`src/rtl/str_fifo.sv`:
```
`timescale 1ns/1ps
// -----------------------------------------------------------------------------
// str_fifo
//
// Purpose:
//   First-word-fall-through stream buffer for the tvalid/tready/tdata protocol.
//   The receive side drains a producer and the transmit side sources a
//   consumer. Up to DEPTH words can be held between the two sides, so each
//   side can stall independently of the other.
//
// Parameters:
//   DW     data width in bits
//   DEPTH  number of buffered words (power of two, >= 2)
//
// Ports:
//   clk        system clock; all state changes on its rising edge
//   rst        synchronous active-high reset
//   rx_tvalid  producer presents a word on rx_tdata
//   rx_tready  FIFO accepts a word this cycle (registered)
//   rx_tdata   receive data
//   tx_tvalid  FIFO presents a word on tx_tdata (registered)
//   tx_tready  consumer accepts the word this cycle
//   tx_tdata   head-of-FIFO data (combinational read of storage)
//   count      number of words currently stored
//   full       count == DEPTH
//   empty      count == 0
// -----------------------------------------------------------------------------
module str_fifo #(
  parameter int DW    = 32,
  parameter int DEPTH = 4
) (
  input  logic                     clk,
  input  logic                     rst,
  input  logic                     rx_tvalid,
  output logic                     rx_tready,
  input  logic [DW-1:0]            rx_tdata,
  output logic                     tx_tvalid,
  input  logic                     tx_tready,
  output logic [DW-1:0]            tx_tdata,
  output logic [$clog2(DEPTH):0]   count,
  output logic                     full,
  output logic                     empty
);

  localparam int AW = $clog2(DEPTH);
  localparam int CW = AW + 1;
  localparam logic [CW-1:0] LP_DEPTH = CW'(DEPTH);

  // Storage and state.
  logic [DW-1:0] r_mem [DEPTH];
  logic [AW-1:0] r_wr_ptr;
  logic [AW-1:0] r_rd_ptr;
  logic [CW-1:0] r_count;
  logic          r_rx_tready;
  logic          r_tx_tvalid;

  // Handshake decode.
  logic          w_push;
  logic          w_pop;
  logic [CW-1:0] w_count_next;

  // Gating with ~rst keeps the storage untouched by a handshake that happens
  // to coincide with a reset edge; the pointers are reset anyway, so this
  // only matters for keeping the write port quiet.
  assign w_push = rx_tvalid & r_rx_tready & ~rst;
  assign w_pop  = r_tx_tvalid & tx_tready & ~rst;

  // Push and pop together leave the occupancy unchanged.
  always_comb begin
    w_count_next = r_count;
    if (w_push && !w_pop) begin
      w_count_next = r_count + CW'(1);
    end else if (!w_push && w_pop) begin
      w_count_next = r_count - CW'(1);
    end
  end

  // Control state. The ready/valid flags are computed from the next
  // occupancy so that both are registered yet still reflect the transfer
  // that happens at this same edge (no bubble at full or empty).
  always_ff @(posedge clk) begin
    if (rst) begin
      r_wr_ptr    <= '0;
      r_rd_ptr    <= '0;
      r_count     <= '0;
      r_rx_tready <= 1'b0;
      r_tx_tvalid <= 1'b0;
    end else begin
      if (w_push) begin
        r_wr_ptr <= r_wr_ptr + AW'(1);
      end
      if (w_pop) begin
        r_rd_ptr <= r_rd_ptr + AW'(1);
      end
      r_count     <= w_count_next;
      r_rx_tready <= (w_count_next < LP_DEPTH);
      r_tx_tvalid <= (w_count_next != '0);
    end
  end

  // Storage write port; contents are never reset.
  always_ff @(posedge clk) begin
    if (w_push) begin
      r_mem[r_wr_ptr] <= rx_tdata;
    end
  end

  // Outputs. The head word is read asynchronously so that a word written at
  // one edge is visible right after it; it stays stable while stalled since
  // the read pointer only moves on a pop and the slot it addresses cannot be
  // overwritten until it has been popped.
  assign tx_tdata  = r_mem[r_rd_ptr];
  assign rx_tready = r_rx_tready;
  assign tx_tvalid = r_tx_tvalid;
  assign count     = r_count;
  assign full      = (r_count == LP_DEPTH);
  assign empty     = (r_count == '0);

endmodule

```
`config.mk`:
```
export PLATFORM = asap7
export DESIGN_NAME = str_fifo
export DESIGN_NICKNAME = d
export VERILOG_FILES = /design/src/rtl/str_fifo.sv
export SDC_FILE = /design/constraint.sdc
export NUM_CORES = 1
export LEC_CHECK = 0
export ABC_CLOCK_PERIOD_IN_PS = 220
export BUFFER_PORTS_ARGS = -buffer_cell BUFx2_ASAP7_75t_R
export CORE_MARGIN = 1.5
export CORE_UTILIZATION = 28
export CORNER = BC
export CTS_BUF_LIST = BUFx8_ASAP7_75t_R
export DETAILED_ROUTE_END_ITERATION = 10
export MAX_ROUTING_LAYER = M5
export PLACE_DENSITY = 0.54
export SYNTH_ARGS = -nofsm -noshare
export SYNTH_HDL_FRONTEND = slang
export SYNTH_SLANG_ARGS = --single-unit
```
`constraint.sdc`:
```
# times in ps, capacitances in fF
create_clock -name clk -period 220 [get_ports clk]
set_clock_uncertainty 10 [all_clocks]
set_input_delay 11 -clock clk [delete_from_list [all_inputs] [get_ports clk]]
set_output_delay 11 -clock clk [all_outputs]
set_load 1 [all_outputs]
```
Word-level counts from Yosys, hierarchy flattened. Memories as Yosys holds them, arrays and structs flattened. A register that Yosys moved wholly into a read port is not among the register bits. Index checks and enable logic that the tools add are counted. Widths: inputs -> output; s select.

$add $sub $neg: 4. $lt $le $gt $ge: 1. Equality and inequality tests: 1. Muxes and demuxes: 6. Bitwise operators: 5. Reductions and logical operators: 6.

Operators by type and width (count): $mux 3 (2); $add 2x1->2 const B (2); $and 1x1->1 (4); $mux 2 (2); $add 3x1->3 const B (1); $eq 3x3->1 const B (1); $logic_not 3->1 (1); $lt 3x3->1 const B (1); $reduce_bool 3->1 (1); $sub 3x1->3 const B (1); $logic_and 1x1->1 (2); $logic_not 1->1 (2); $mux 1 (2); $not 1->1 (1).

Flip-flop bits (word level): 9. Memory bits (writable): 128. Output and inout bits: 39. Logic and storage cells: 29. Memories: 1.

Memories: r_mem (depth 4, bits a word 32, rd ports 1, clocked after memory_dff 1, wr ports 1, RTL line 50) `logic [DW-1:0] r_mem [DEPTH];`.

Longest topological paths before layout. Gate-level depths: netlist of run 1.

Word-level depth: 7. Depth in mapped cells: 8. Mapped depth without buffers: 5.

Worst setup path before layout of run 1. OpenSTA, ideal clock, no wires.

Path type: register -> register. From: register r_rx_tready (netlist: rx_tready). To: memory r_mem[1][11]. Setup time: 15.0 ps. Data arrival time: 155.0 ps. Data required time: 195.0 ps. Path slack: 39.9 ps. Cell stages (with the launch flop): 7. Clock period less this slack: 180.1 ps. Cells stage by stage: DFFHQNx1 INVx2 AND3x2 AND3x2 BUFx12f BUFx3 AO21x2.

Longest elaborated chain between the ends: 4.

RTL lines: start, declared (RTL line 54) `logic r_rx_tready;`; start signal, assigned (RTL line 96) `r_rx_tready <= (w_count_next < LP_DEPTH);`; $and 1x1->1 (2 in series) (RTL line 65) `assign w_push = rx_tvalid & r_rx_tready & ~rst;`; $mux 1 (RTL line 103) `if (w_push) begin`; $mux 1 (implied by the code) (RTL line 104) `r_mem[r_wr_ptr] <= rx_tdata;`; end, declared (RTL line 50).

Every way passes these cells.

==> report_table.html, run 1 <==
<table>
<tr><th>Metric</th><th>Value</th></tr>
<tr><th colspan="2">Placed design</th></tr>
<tr><td>Post-place instance area</td><td>99.01 sq um</td></tr>
<tr><td>Cell count after placement</td><td>about 910</td></tr>
<tr><td>Pre-CTS worst setup slack</td><td>around 28 ps</td></tr>
<tr><td>Placer Congestion</td><td>between 0.5 and 0.6</td></tr>
<tr><td>HPWL Detailed</td><td>roughly 1.2 mm</td></tr>
<tr><td>Buffers added on ports</td><td>74</td></tr>
<tr><th colspan="2">STA</th></tr>
<tr><td>Final hold slack</td><td>roughly 4.2 ps</td></tr>
<tr><td>Post-layout min period</td><td>roughly 230 ps</td></tr>
<tr><td>Max_slew headroom</td><td>around three quarters</td></tr>
<tr><td>Maximum clock frequency</td><td>between 4 and 5 GHz</td></tr>
<tr><td>Fraction of the cycle the final worst path needs</td><td>104.1%</td></tr>
<tr><td>Smallest setup slack after layout</td><td>-9.045 ps</td></tr>
<tr><td>Total setup violations reported at the end of the flow</td><td>32</td></tr>
<tr><td>Unrepaired setup endpoints after global routing</td><td>true</td></tr>
<tr><td>Transition time of the tightest slew-check pin</td><td>approximately 79 ps</td></tr>
<tr><td>Final-report max-slew violation count</td><td>0</td></tr>
<tr><td>Total count of hold-check failures in the final report</td><td>0</td></tr>
<tr><th colspan="2">Synth</th></tr>
<tr><td>Gate Count Post-Synth</td><td>723</td></tr>
<tr><td>Most used standard cell by instance count after synthesis</td><td>AO21x1_ASAP7_75t_R</td></tr>
<tr><td>Summed instance area of the synthesized netlist</td><td>just over 90 sq um</td></tr>
<tr><td>Synth Register Bits</td><td>about 140</td></tr>
<tr><td>Mean instance size in the synthesized netlist</td><td>approximately 0.13 sq um</td></tr>
<tr><td>Post-synthesis sequential area ratio</td><td>44.39%</td></tr>
<tr><td>Share of the synthesized area in the top cell type</td><td>between 40% and 50%</td></tr>
<tr><td>Ranking of synthesized cells by instance count</td><td>163 x AO21x1_ASAP7_75t_R, 161 x NOR2x1_ASAP7_75t_R, 139 x DFFHQNx1_ASAP7_75t_R</td></tr>
<tr><td>Fraction of registers with async set/reset</td><td>0%</td></tr>
<tr><td>Warnings from Yosys</td><td>1</td></tr>
<tr><td>Dominant cells by area after synthesis</td><td>DFFHQNx1_ASAP7_75t_R 44%, AO21x1_ASAP7_75t_R 16%, NOR2x1_ASAP7_75t_R 15%</td></tr>
<tr><td>Synthesized Nets</td><td>759</td></tr>
<tr><td>Area leader, netlist</td><td>DFFHQNx1_ASAP7_75t_R</td></tr>
<tr><td>Post-synth cell types</td><td>27</td></tr>
<tr><td>Dominant register cell in the synthesized netlist</td><td>DFFHQNx1_ASAP7_75t_R</td></tr>
<tr><th colspan="2">Floorplan</th></tr>
<tr><td>Rows</td><td>between 60 and 70</td></tr>
<tr><td>Starting Density</td><td>between 20 and 30%</td></tr>
<tr><td>Boundary Pins</td><td>75</td></tr>
<tr><td>Total die area</td><td>443.4 sq um</td></tr>
<tr><td>Overall die width</td><td>roughly 21 microns</td></tr>
<tr><td>Die Height</td><td>between 20 and 25 microns</td></tr>
<tr><td>Floorplan core area</td><td>about 320 sq um</td></tr>
<tr><th colspan="2">Drt</th></tr>
<tr><td>DRC</td><td>0</td></tr>
<tr><td>M2 layer wirelength in the final routing</td><td>between 800 and 900 microns</td></tr>
<tr><td>Wire length per cell</td><td>~1.8 microns</td></tr>
<tr><td>Number of vias in the routed layout</td><td>6466</td></tr>
<tr><td>Violation count after the first detailed-route iteration</td><td>approximately 140</td></tr>
<tr><td>DRT Pass-1 Iters</td><td>5</td></tr>
<tr><td>Total length of routed wires</td><td>1.934 mm</td></tr>
<tr><td>M3 routed wirelength</td><td>between 800 and 900 microns</td></tr>
<tr><td>Detail Route M4 WL</td><td>about 120 microns</td></tr>
<tr><td>Average vias per placed instance</td><td>a little under 6</td></tr>
<tr><td>Number of routed nets with antenna violations</td><td>0</td></tr>
<tr><th colspan="2">Pwr</th></tr>
<tr><td>Power density relative to cell area</td><td>roughly 26000 nW/um^2</td></tr>
<tr><td>Lkg Pwr</td><td>between 70 and 80 nW</td></tr>
<tr><td>Maximum resistive drop on vdd</td><td>approximately 5.8 mV</td></tr>
<tr><th colspan="2">Global routing</th></tr>
<tr><td>Maximum number of pins on one net before global-route repair</td><td>between 50 and 60</td></tr>
<tr><td>Total global routing overflow</td><td>0</td></tr>
<tr><td>Via count of the first global-routing pass</td><td>between 6000 and 7000</td></tr>
<tr><td>Global-route wire length before repair</td><td>approximately 3.0 mm</td></tr>
<tr><td>Overall fraction of global-route tracks in use</td><td>approximately 6.9%</td></tr>
<tr><th colspan="2">Final layout</th></tr>
<tr><td>Area Growth Syn to Fin</td><td>26.56%</td></tr>
<tr><td>Antenna diode instance count</td><td>0</td></tr>
<tr><td>Final core area utilization</td><td>35.95%</td></tr>
<tr><td>Fin nets</td><td>a little under 1000</td></tr>
<tr><td># fillers</td><td>roughly 1600</td></tr>
<tr><td>Fraction of final layout cells with drive strength greater than 1</td><td>between 30% and 40%</td></tr>
<tr><td>Filler-free cell count of the finished design</td><td>~1100</td></tr>
<tr><td>Final std cell area, no fill</td><td>115.5 sq um</td></tr>
<tr><th colspan="2">Setup path</th></tr>
<tr><td>Worst Path Arrival</td><td>208 ps</td></tr>
<tr><td>Total buffers and inverters traversed by the critical path</td><td>3</td></tr>
<tr><td>CP Cell Sequence</td><td>BUFx6f -&gt; BUFx12f -&gt; NAND2x1 -&gt; OA211x2 -&gt; AO21x1 -&gt; BUFx3</td></tr>
<tr><td>Endpoint kind of the worst setup timing path</td><td>output pin</td></tr>
<tr><td>Crit path launch type</td><td>register</td></tr>
<tr><td>Master of the slowest instance on the critical path</td><td>DFFHQNx3_ASAP7_75t_R</td></tr>
<tr><td>WS Path Type</td><td>reg2out</td></tr>
<tr><td>Family with the most delay on the worst path</td><td>flip-flops</td></tr>
<tr><td>Highest fanout seen on the critical path</td><td>19</td></tr>
<tr><td>Critical path required time</td><td>199 ps</td></tr>
<tr><td>Delay contributed by the slowest stage of the critical path</td><td>~53 ps</td></tr>
<tr><th colspan="2">Clock tree</th></tr>
<tr><td>CTS Root Buffer Type</td><td>BUFx8_ASAP7_75t_R</td></tr>
<tr><td>Num Clock Sinks</td><td>approximately 140</td></tr>
<tr><td>Clock Tree Buf Depth</td><td>2</td></tr>
<tr><td>Clock insertion delay at the later pin of the skew report</td><td>49 ps</td></tr>
<tr><td>Total CTS buffers</td><td>17</td></tr>
<tr><td>Clk slew on worst S/H paths</td><td>roughly 13 ps</td></tr>
<tr><td>TritonCTS clock tree</td><td>built</td></tr>
<tr><td>CTS H-tree lvls</td><td>4</td></tr>
<tr><th colspan="2">Run</th></tr>
<tr><td>Max-cap violations</td><td>0</td></tr>
<tr><th colspan="2">Min path</th></tr>
<tr><td>Class of the most critical hold timing path</td><td>in2reg</td></tr>
<tr><th colspan="2">Status</th></tr>
<tr><td>Failing checks</td><td>negative setup slack</td></tr>
<tr><td>Run status</td><td>finished with violations</td></tr>
</table>
-- per-stage QoR --
step	setup TNS (ps)	power [mW]
6_report	-195.4	3.045
5_1_grt	-459.6	3.148
4_1_cts	-275.1	3.066
3_5_place_dp	0	2.164
3_3_place_gp	0	2.164
2_1_floorplan	0	2.012
-- report_power, final --
part,internal [mW],total (mW),leakage [nW],switching [mW]
combinational,0.517,0.795,52.3,0.278
clock,0.434,0.822,3.63,0.389
sequential,1.28,1.43,19.8,0.151
total,2.23,3.05,75.7,0.818
-- cell usage in the layout, fill, tap and decap left out, types with 2 or more instances in the layout --
master and instances:
OA21x2_ASAP7_75t_R 3, AND3x1_ASAP7_75t_R 4, NAND2x1_ASAP7_75t_R 34, AO21x2_ASAP7_75t_R 28, INVx4_ASAP7_75t_R 3, DFFHQNx1_ASAP7_75t_R 138, AND4x2_ASAP7_75t_R 2, BUFx8_ASAP7_75t_R 21
INVx2_ASAP7_75t_R 5, NOR2x1_ASAP7_75t_R 161, INVx5_ASAP7_75t_R 2, AND2x2_ASAP7_75t_R 8, INVx1_ASAP7_75t_R 75, BUFx3_ASAP7_75t_R 32, OAI21x1_ASAP7_75t_R 2, OR3x1_ASAP7_75t_R 5
XNOR2x2_ASAP7_75t_R 5, BUFx16f_ASAP7_75t_R 2, AO21x1_ASAP7_75t_R 163, INVx3_ASAP7_75t_R 3, AND3x2_ASAP7_75t_R 2, BUFx2_ASAP7_75t_R 194, OA211x2_ASAP7_75t_R 33, BUFx6f_ASAP7_75t_R 16
-- cells by family (layout without fill, tap and decap cells) --
| family | after synthesis | count (layout) | synth area share, % |
|---|---|---|---|
| AOI/OAI and AO/OA | 231 | 231 | 23.92 |
| xor gates and xnor gates | 5 | 5 | 0.8783 |
| buffers and inverters | 127 | 356 | 9.470 |
| DFF | 139 | 139 | 44.39 |
| and+or+nand+nor | 221 | 221 | 21.34 |
-- path summary, 6_finish.rpt --
path                            start                        to  slack, ps  depth (start not counted)
max                          register              tx_tdata[17]         -9                          6
min                               rst  r_wr_ptr[1]$_SDFFE_PP0P_          4                          5
max reg2reg  r_wr_ptr[1]$_SDFFE_PP0P_    r_mem[2][16]$_DFFE_PP_         17                          6
min reg2reg     r_mem[0][1]$_DFFE_PP_     r_mem[0][1]$_DFFE_PP_         37                          2
-- tightest hold or removal path, cell delays in order --
cell               delay (ps)
BUFx2_ASAP7_75t_R          10
BUFx2_ASAP7_75t_R          15
BUFx2_ASAP7_75t_R          19
OR3x1_ASAP7_75t_R          12
INVx1_ASAP7_75t_R           5
-- state kept, by name, indices dropped and copies added, names as in the netlist, named ones only --
name and cells:
count 3, r_mem 128, r_rd_ptr 2, r_wr_ptr 2, rx_tready 1, tx_tvalid 1
-- area by class of cell --
type / instances / area, sq um / area share, %
flip-flops and latches: 139 / 40.56 / 35.10
clock inverters: 12 / 0.8748 / 0.7571
inverters: 76 / 3.383 / 2.927
repair buffers: 248 / 21.00 / 18.17
clock buffers: 20 / 3.499 / 3.028
well taps: 132 / 3.849 / 3.331
multi-input cells: 457 / 42.38 / 36.68
-- metal layers --
metal / up-vias / track usage (%) / part of all wire (%)
M7: - / - / 0
M6: 0 / - / 0
M5: 0 / 1.734 / 3.2
M4: 56 / 1.907 / 6.0
M3: 217 / 9.834 / 44
M2: 3416 / 12.47 / 46
M1: 2777 / - / -
-- timing repair --
action | 4_1_cts | 5_1_grt
setup buffers | 0 | 7
setup endpoints to repair | 31 | 32
hold buffers | 134 | 0
cloned | 0 | 5
pin swaps | 6 | 3
hold endpoints to repair | 139 | 0
gates resized for setup | 20 | 6
(Power assumes the default switching activity.)
==> inputs of run 2 (changes only) <==
- BUFFER_PORTS_ARGS: -buffer_cell BUFx2_ASAP7_75t_R -> default
- DONT_BUFFER_PORTS: default -> 1
- PLACE_DENSITY: 0.54 -> 0.52
- SKIP_LAST_GASP: default -> 1
==> run 2 against run 1 <==
  * The run now ends clean
  * Critical path depth decreased by 1
  * Critical path type unchanged
  * Hold slack worse by 0.62 ps
  * Critical endpoint is now tx_tdata[29]
  * First-iteration DRC count is 15% lower
  * Sequential share of layout area is 0.94 points higher
  * Final area is 2.6% lower
  * Core utilization is 0.93 points lower
  * Register-to-register slack got worse by 7 ps
  * Non-clock buffer count fell by 19
  * Maximum frequency is 6.1% higher
  * Setup slack better by 13 ps
  * Highest routed layer unchanged
  * Sequential power about the same
  * Via count shrank 2.4%
==> report_table.html, run 2 (synthesis results as in run 1) <==
<table>
<tr><th>Metric</th><th>Value</th></tr>
<tr><th colspan="2">Pwr</th></tr>
<tr><td>Power density relative to cell area</td><td>26520 nW/um^2</td></tr>
<tr><td>Maximum resistive drop on vdd</td><td>around 6.1 mV</td></tr>
<tr><td>Switching part of the total power</td><td>around 27%</td></tr>
<tr><td>Lkg Pwr</td><td>roughly 70 nW</td></tr>
<tr><td>Internal Dissipation</td><td>roughly 2.2 mW</td></tr>
<tr><td>Clock power share</td><td>between 20% and 30%</td></tr>
<tr><td>Combinational group share of total power</td><td>approximately a quarter</td></tr>
<tr><td>Switching pwr</td><td>0.8043 mW</td></tr>
<tr><td>Part of the power in registers</td><td>47.8%</td></tr>
<tr><th colspan="2">Final layout</th></tr>
<tr><td>Commonest cells after routing, fill and taps aside</td><td>198 x BUFx2_ASAP7_75t_R, 163 x AO21x1_ASAP7_75t_R, 161 x NOR2x1_ASAP7_75t_R, 138 x DFFHQNx1_ASAP7_75t_R, 74 x INVx1_ASAP7_75t_R</td></tr>
<tr><td>Flip-flop count of the largest register after layout</td><td>~130</td></tr>
<tr><td>Final core area utilization</td><td>between 30% and 40%</td></tr>
<tr><td>Antenna diode instance count</td><td>0</td></tr>
<tr><td>Leading cell type in the layout, fill and taps excluded</td><td>BUFx2_ASAP7_75t_R</td></tr>
<tr><td>Area Growth Syn to Fin</td><td>23.27%</td></tr>
<tr><td>Register name with the most flops</td><td>r_mem</td></tr>
<tr><td>Fraction of final layout cells with drive strength greater than 1</td><td>a little under two fifths</td></tr>
<tr><td>Fin nets</td><td>roughly 960</td></tr>
<tr><th colspan="2">STA</th></tr>
<tr><td>Post-layout min period</td><td>around 220 ps</td></tr>
<tr><td>Post-Route Setup TNS</td><td>0 ps</td></tr>
<tr><td>Fraction of the cycle the final worst path needs</td><td>98.13%</td></tr>
<tr><td>Transition time of the tightest slew-check pin</td><td>between 90 and 100 ps</td></tr>
<tr><td>Maximum clock frequency</td><td>approximately 4.6 GHz</td></tr>
<tr><td>Max_slew headroom</td><td>approximately 70%</td></tr>
<tr><td>Total count of hold-check failures in the final report</td><td>0</td></tr>
<tr><td>Final-report max-slew violation count</td><td>0</td></tr>
<tr><td>Unrepaired setup endpoints after global routing</td><td>true</td></tr>
<tr><td>Total setup violations reported at the end of the flow</td><td>0</td></tr>
<tr><th colspan="2">Clock tree</th></tr>
<tr><td>TritonCTS clock tree</td><td>built</td></tr>
<tr><td>Num Clock Sinks</td><td>139</td></tr>
<tr><td>CTS H-tree lvls</td><td>4</td></tr>
<tr><td>Clock insertion delay at the later pin of the skew report</td><td>just under 50 ps</td></tr>
<tr><td>CTS Root Buffer Type</td><td>BUFx8_ASAP7_75t_R</td></tr>
<tr><td>Clock Tree Buf Depth</td><td>2</td></tr>
<tr><td>Clk slew on worst S/H paths</td><td>between 10 and 15 ps</td></tr>
<tr><td>Total CTS buffers</td><td>17</td></tr>
<tr><th colspan="2">Floorplan</th></tr>
<tr><td>Rows</td><td>66</td></tr>
<tr><td>Die Height</td><td>about 21 microns</td></tr>
<tr><td>Total die area</td><td>~440 sq um</td></tr>
<tr><td>Starting Density</td><td>roughly 28%</td></tr>
<tr><td>Floorplan core area</td><td>between 300 and 400 sq um</td></tr>
<tr><td>Boundary Pins</td><td>75</td></tr>
<tr><td>Overall die width</td><td>around 21 microns</td></tr>
<tr><th colspan="2">Drt</th></tr>
<tr><td>Number of vias in the routed layout</td><td>approximately 6300</td></tr>
<tr><td>Wire length per cell</td><td>roughly 1.7 microns</td></tr>
<tr><td>Average vias per placed instance</td><td>5.929</td></tr>
<tr><td>Violation count after the first detailed-route iteration</td><td>~120</td></tr>
<tr><td>DRC</td><td>0</td></tr>
<tr><td>DRT Pass-1 Iters</td><td>4</td></tr>
<tr><td>Number of routed nets with antenna violations</td><td>0</td></tr>
<tr><td>Total length of routed wires</td><td>approximately 1.9 mm</td></tr>
<tr><th colspan="2">Setup path</th></tr>
<tr><td>Endpoint kind of the worst setup timing path</td><td>output pin</td></tr>
<tr><td>Family with the most delay on the worst path</td><td>flip-flops</td></tr>
<tr><td>Crit path launch type</td><td>register</td></tr>
<tr><td>Delay contributed by the slowest stage of the critical path</td><td>50 ps</td></tr>
<tr><td>Master of the slowest instance on the critical path</td><td>DFFHQNx3_ASAP7_75t_R</td></tr>
<tr><td>CP Cell Sequence</td><td>BUFx6f -&gt; BUFx3 -&gt; NAND2x1 -&gt; OA211x2 -&gt; AO21x1</td></tr>
<tr><td>Total buffers and inverters traversed by the critical path</td><td>2</td></tr>
<tr><td>Critical path required time</td><td>199 ps</td></tr>
<tr><td>WS Path Type</td><td>reg2out</td></tr>
<tr><td>Worst Path Arrival</td><td>between 150 and 200 ps</td></tr>
<tr><td>Highest fanout seen on the critical path</td><td>14</td></tr>
<tr><th colspan="2">Placed design</th></tr>
<tr><td>Placer Congestion</td><td>between 0.5 and 0.6</td></tr>
<tr><td>Buffers added on ports</td><td>0</td></tr>
<tr><td>HPWL Detailed</td><td>between 1 and 1.5 mm</td></tr>
<tr><th colspan="2">Run</th></tr>
<tr><td>Max-cap violations</td><td>0</td></tr>
<tr><th colspan="2">Global routing</th></tr>
<tr><td>Overall fraction of global-route tracks in use</td><td>around 6.9%</td></tr>
<tr><td>Via count of the first global-routing pass</td><td>around 6000</td></tr>
<tr><td>Total global routing overflow</td><td>0</td></tr>
<tr><td>Maximum number of pins on one net before global-route repair</td><td>41</td></tr>
<tr><td>Global-route wire length before repair</td><td>slightly below 3 mm</td></tr>
<tr><th colspan="2">Min path</th></tr>
<tr><td>Class of the most critical hold timing path</td><td>in2reg</td></tr>
<tr><th colspan="2">Status</th></tr>
<tr><td>Run status</td><td>completed</td></tr>
</table>
-- run 2: changes by cell type in the layout (fill, tap and decap cells not counted), moves of 2 or more --
cell                 delta
INVx3_ASAP7_75t_R       +2
BUFx16f_ASAP7_75t_R     -2
BUFx4f_ASAP7_75t_R      +2
BUFx6f_ASAP7_75t_R      -7
BUFx2_ASAP7_75t_R       +4
BUFx3_ASAP7_75t_R      -14
-- run 2: area by class of cell --
cell class | count | area (sq um)
Clock buffer | 20 | 3.499
Sequential cell | 139 | 40.56
Clock inverter | 11 | 0.8456
Multi-Input combinational cell | 457 | 42.33
Fill cell | 1649 | 208.9
Tap cell | 132 | 3.849
Timing Repair Buffer | 229 | 18.08
Inverter | 76 | 3.383
-- run 2: tightest hold or removal path, cell delays in order --
cell and delay, ps:
BUFx2_ASAP7_75t_R 10, BUFx2_ASAP7_75t_R 15, BUFx2_ASAP7_75t_R 19, OR3x1_ASAP7_75t_R 12, INVx1_ASAP7_75t_R 5
-- run 2: worst paths after layout --
path	cells after the start	slack [ps]	startpoint	endpoint
setup / recovery	5	4	register	tx_tdata[29]
hold / removal	5	4	rst	r_wr_ptr[1]$_SDFFE_PP0P_
setup reg to reg	6	10	rx_tready$_SDFF_PP0_	r_mem[1][14]$_DFFE_PP_
hold reg to reg	2	37	r_mem[0][1]$_DFFE_PP_	r_mem[0][1]$_DFFE_PP_
-- run 2: layer usage --
layer  wire [microns]  up-vias  global-route usage [%]
M1                  -     2738                       -
M2                863     3355                   12.45
M3                843      165                   9.935
M4                105       50                   2.049
M5                 42        0                   1.386
M6                  0        0                       -
M7                  0        -                       -
-- run 2: per-stage QoR --
step | instance area [sq um] | hold WS, ps | worst slack, ps | power [mW] | std cells
after floorplan | 91.30 | 4.578 | 39.94 | 2.012 | 723
after global placement | 92.83 | -0.6395 | 22.99 | 2.061 | 829
after detailed placement | 92.83 | -0.6300 | 20.10 | 2.062 | 829
after CTS | 110.4 | -47.28 | 0.1075 | 2.994 | 1039
after global routing | 112.5 | 2.750 | -2.245 | 3.088 | 1064
final | 112.5 | 3.556 | 4.103 | 2.984 | 1064
-- run 2: what timing repair did --
| action | 4_1_cts | 5_1_grt |
|---|---|---|
| hold endpoints to repair | 139 | 31 |
| gates resized for setup | 0 | 7 |
| setup endpoints to repair | 31 | 19 |
| setup buffers | 5 | 1 |
| hold buffers | 174 | 24 |
-- run 2: power groups by stage --
stage / Combinational, mW / Clock (mW) / Sequential [mW]
5_1_grt: 0.780 / 0.870 / 1.44
2_1_floorplan: 0.564 / 0 / 1.45
4_1_cts: 0.724 / 0.841 / 1.43
6_report: 0.734 / 0.823 / 1.43
3_3_place_gp: 0.599 / 0 / 1.46
3_5_place_dp: 0.603 / 0 / 1.46
==> inputs of run 3 (changes only) <==
- ABC_AREA: default -> 1
- CTS_CLUSTER_SIZE: default -> 25
- SLEW_MARGIN: default -> 20
==> run 3 against run 2 <==
  * Sequential share of layout area increased by 0.45 points
  * Count of clock-buffer cells in the layout decreased by 2
  * Largest cell class unchanged
  * Hold slack improved by 0.70 ps
  * Highest routed layer unchanged
  * Global-route usage decreased by 0.060 points
  * Largest power group unchanged
  * Critical endpoint is now tx_tdata[22]
==> report_table.html, run 3 <==
<table>
<tr><th>Metric</th><th>Value</th></tr>
<tr><th colspan="2">STA</th></tr>
<tr><td>Maximum clock frequency</td><td>around 4.8 GHz</td></tr>
<tr><td>Post-Route Setup TNS</td><td>0 ps</td></tr>
<tr><td>Post-layout min period</td><td>between 200 and 250 ps</td></tr>
<tr><td>Final hold slack</td><td>4.259 ps</td></tr>
<tr><td>Unrepaired setup endpoints after global routing</td><td>false</td></tr>
<tr><td>Total count of hold-check failures in the final report</td><td>0</td></tr>
<tr><td>Total setup violations reported at the end of the flow</td><td>0</td></tr>
<tr><td>Max_slew headroom</td><td>roughly three quarters</td></tr>
<tr><td>Transition time of the tightest slew-check pin</td><td>around 75 ps</td></tr>
<tr><td>Fraction of the cycle the final worst path needs</td><td>between 90 and 100%</td></tr>
<tr><td>Final-report max-slew violation count</td><td>0</td></tr>
<tr><th colspan="2">Global routing</th></tr>
<tr><td>Overall fraction of global-route tracks in use</td><td>a little under 7%</td></tr>
<tr><td>Via count of the first global-routing pass</td><td>5827</td></tr>
<tr><td>Maximum number of pins on one net before global-route repair</td><td>65</td></tr>
<tr><td>M2 track demand over resource in global routing</td><td>11.94%</td></tr>
<tr><td>M4 demand-to-capacity share in global routing</td><td>slightly below 2%</td></tr>
<tr><td>Top Usage Layer GRT</td><td>M2</td></tr>
<tr><td>Global-route wire length before repair</td><td>between 2 and 3 mm</td></tr>
<tr><td>Total global routing overflow</td><td>0</td></tr>
<tr><td>GRT M3 Usage</td><td>around 10%</td></tr>
<tr><th colspan="2">Pwr</th></tr>
<tr><td>Lkg Pwr</td><td>between 70 and 80 nW</td></tr>
<tr><td>Power density relative to cell area</td><td>between 20000 and 25000 nW/um^2</td></tr>
<tr><td>Maximum resistive drop on vdd</td><td>~5.7 mV</td></tr>
<tr><th colspan="2">Synth</th></tr>
<tr><td>Synth Register Bits</td><td>~140</td></tr>
<tr><td>Summed instance area of the synthesized netlist</td><td>90.09 sq um</td></tr>
<tr><td>Warnings from Yosys</td><td>1</td></tr>
<tr><td>Share of the synthesized area in the top cell type</td><td>about 45%</td></tr>
<tr><td>Post-synthesis sequential area ratio</td><td>44.99%</td></tr>
<tr><td>Area leader, netlist</td><td>DFFHQNx1_ASAP7_75t_R</td></tr>
<tr><td>Gate Count Post-Synth</td><td>between 600 and 700</td></tr>
<tr><td>Dominant register cell in the synthesized netlist</td><td>DFFHQNx1_ASAP7_75t_R</td></tr>
<tr><td>Post-synth cell types</td><td>20</td></tr>
<tr><td>Ranking of synthesized cells by instance count</td><td>164 x NAND2x1_ASAP7_75t_R, 139 x DFFHQNx1_ASAP7_75t_R, 133 x OA21x2_ASAP7_75t_R</td></tr>
<tr><td>Dominant cells by area after synthesis</td><td>DFFHQNx1_ASAP7_75t_R 45%, NAND2x1_ASAP7_75t_R 16%, OA21x2_ASAP7_75t_R 15%</td></tr>
<tr><td>Mean instance size in the synthesized netlist</td><td>between 0.1 and 0.15 sq um</td></tr>
<tr><td>Fraction of registers with async set/reset</td><td>0%</td></tr>
<tr><td>Most used standard cell by instance count after synthesis</td><td>NAND2x1_ASAP7_75t_R</td></tr>
<tr><td>Synthesized Nets</td><td>between 700 and 800</td></tr>
<tr><th colspan="2">Clock tree</th></tr>
<tr><td>Num Clock Sinks</td><td>roughly 140</td></tr>
<tr><td>Clock Tree Buf Depth</td><td>2</td></tr>
<tr><td>CTS Root Buffer Type</td><td>BUFx8_ASAP7_75t_R</td></tr>
<tr><td>CTS H-tree lvls</td><td>4</td></tr>
<tr><td>Total CTS buffers</td><td>17</td></tr>
<tr><td>TritonCTS clock tree</td><td>built</td></tr>
<tr><td>Clk slew on worst S/H paths</td><td>around 13 ps</td></tr>
<tr><td>Clock insertion delay at the later pin of the skew report</td><td>just under 50 ps</td></tr>
<tr><th colspan="2">Final layout</th></tr>
<tr><td>Leading cell type in the layout, fill and taps excluded</td><td>BUFx2_ASAP7_75t_R</td></tr>
<tr><td>Flip-flop count of the largest register after layout</td><td>~130</td></tr>
<tr><td>Antenna diode instance count</td><td>0</td></tr>
<tr><td>Fin nets</td><td>899</td></tr>
<tr><td>Fraction of final layout cells with drive strength greater than 1</td><td>45.89%</td></tr>
<tr><td>Area Growth Syn to Fin</td><td>23.34%</td></tr>
<tr><td>Register name with the most flops</td><td>r_mem</td></tr>
<tr><td>Commonest cells after routing, fill and taps aside</td><td>202 x BUFx2_ASAP7_75t_R, 164 x NAND2x1_ASAP7_75t_R, 138 x DFFHQNx1_ASAP7_75t_R, 133 x OA21x2_ASAP7_75t_R, 129 x AO21x1_ASAP7_75t_R</td></tr>
<tr><th colspan="2">Drt</th></tr>
<tr><td>DRC</td><td>0</td></tr>
<tr><td>Average vias per placed instance</td><td>between 6 and 7</td></tr>
<tr><td>DRT Pass-1 Iters</td><td>3</td></tr>
<tr><td>Number of vias in the routed layout</td><td>approximately 6400</td></tr>
<tr><td>Total length of routed wires</td><td>around 1.9 mm</td></tr>
<tr><td>Wire length per cell</td><td>roughly 1.9 microns</td></tr>
<tr><td>Number of routed nets with antenna violations</td><td>0</td></tr>
<tr><td>Violation count after the first detailed-route iteration</td><td>between 90 and 100</td></tr>
<tr><th colspan="2">Status</th></tr>
<tr><td>Run status</td><td>completed</td></tr>
<tr><th colspan="2">Setup path</th></tr>
<tr><td>Crit path launch type</td><td>register</td></tr>
<tr><td>Endpoint kind of the worst setup timing path</td><td>output pin</td></tr>
<tr><td>Highest fanout seen on the critical path</td><td>32</td></tr>
<tr><td>CP Cell Sequence</td><td>BUFx16f -&gt; AO21x1 -&gt; AO21x1 -&gt; NAND2x1</td></tr>
<tr><td>Delay contributed by the slowest stage of the critical path</td><td>approximately 56 ps</td></tr>
<tr><td>Worst Path Arrival</td><td>between 150 and 200 ps</td></tr>
<tr><td>Master of the slowest instance on the critical path</td><td>DFFHQNx2_ASAP7_75t_R</td></tr>
<tr><td>Reg2reg start</td><td>r_wr_ptr[0]$_SDFFE_PP0P_</td></tr>
<tr><td>Cell with the most instances on the worst path</td><td>AO21x1_ASAP7_75t_R</td></tr>
<tr><td>Critical path required time</td><td>roughly 200 ps</td></tr>
<tr><td>WS Path Type</td><td>reg2out</td></tr>
<tr><th colspan="2">Placed design</th></tr>
<tr><td>Placer Congestion</td><td>between 0.5 and 0.6</td></tr>
<tr><td>HPWL Detailed</td><td>roughly 1.1 mm</td></tr>
<tr><td>Buffers added on ports</td><td>0</td></tr>
<tr><th colspan="2">Floorplan</th></tr>
<tr><td>Floorplan core area</td><td>between 300 and 400 sq um</td></tr>
<tr><td>Rows</td><td>65</td></tr>
<tr><td>Boundary Pins</td><td>75</td></tr>
<tr><td>Die Height</td><td>around 21 microns</td></tr>
<tr><td>Overall die width</td><td>roughly 21 microns</td></tr>
<tr><td>Starting Density</td><td>approximately 29%</td></tr>
<tr><td>Total die area</td><td>roughly 440 sq um</td></tr>
<tr><th colspan="2">Min path</th></tr>
<tr><td>Startpoint of the lowest-slack hold path</td><td>rst</td></tr>
<tr><td>Class of the most critical hold timing path</td><td>in2reg</td></tr>
<tr><th colspan="2">Run</th></tr>
<tr><td>Max-cap violations</td><td>0</td></tr>
</table>
-- run 3: cell types whose count changed in the layout (fill, tap and decap cells not counted), moves of 33 or more --
cell | previous run | this run
OA211x2_ASAP7_75t_R | 33 | 0
NAND2x1_ASAP7_75t_R | 35 | 164
NOR2x1_ASAP7_75t_R | 161 | 7
INVx1_ASAP7_75t_R | 74 | 16
OA21x2_ASAP7_75t_R | 3 | 133
AO21x1_ASAP7_75t_R | 163 | 129
-- run 3: layer usage --
layer	up-vias	wire, microns
M5	0	48
M7	-	0
M4	58	108
M6	0	0
M1	2636	-
M3	195	906
M2	3467	867
-- run 3: area by class of cell --
class,instances,area (sq um)
timing repair buffer,223,17.73
sequential,139,40.55
clock inverter,14,0.9769
inverter,17,0.8602
multi-input combinational,464,44.00
clock buffer,18,3.149
tap,130,3.791
timing repair inverter,1,0.05832
fill,1528,202.6
-- run 3: critical path, delay by kind of cell (launching register included) --
kind	cells	cell delay (ps)
flip-flops	1	56
buffers and inverters	1	25
AO/OA/AOI/OAI	2	37
AND/OR/NAND/NOR	1	13
-- run 3: logic make-up after synthesis --
group	after synthesis	share of synthesized area, %
XOR/XNOR	1	0.1780
buffers and inverters	67	6.231
AND/OR/NAND/NOR	196	20.36
AO/OA/AOI/OAI	267	28.24
flip-flops	139	44.99
-- run 3: per-stage QoR --
stage	setup WS [ps]	instance area, sq um	utilization [%]	total power [mW]	instances
2_1_floorplan	44.06	90.09	-	1.746	670
3_3_place_gp	29.39	91.24	29.09	1.786	766
3_5_place_dp	27.92	91.24	29.09	1.786	766
4_1_cts	2.745	107.3	34.21	2.648	958
5_1_grt	1.021	111.1	35.42	2.737	1006
6_report	9.612	111.1	35.42	2.651	1006
-- run 3: path summary, 6_finish.rpt --
path	to	slack, ps	depth (start not counted)
setup / recovery	tx_tdata[22]	10	4
hold / removal	r_wr_ptr[1]$_SDFFE_PP0P_	4	4
setup reg to reg	r_mem[2][12]$_DFFE_PP_	13	6
hold reg to reg	r_mem[3][22]$_DFFE_PP_	35	2
-- run 3: power breakdown --
part	switching, mW	total (mW)	internal (mW)
Sequential	0.0956	1.26	1.17
Clock	0.384	0.779	0.395
Combinational	0.234	0.611	0.376
Total	0.714	2.65	1.94
-- run 3: what timing repair did --
item                                    in CTS  in global routing
gates cloned                                 0                  2
hold buffers                               160                 42
gates resized for setup                      7                  5
setup buffers                                0                  4
hold endpoints to repair                   139                 43
endpoints found under the setup margin      25                 27
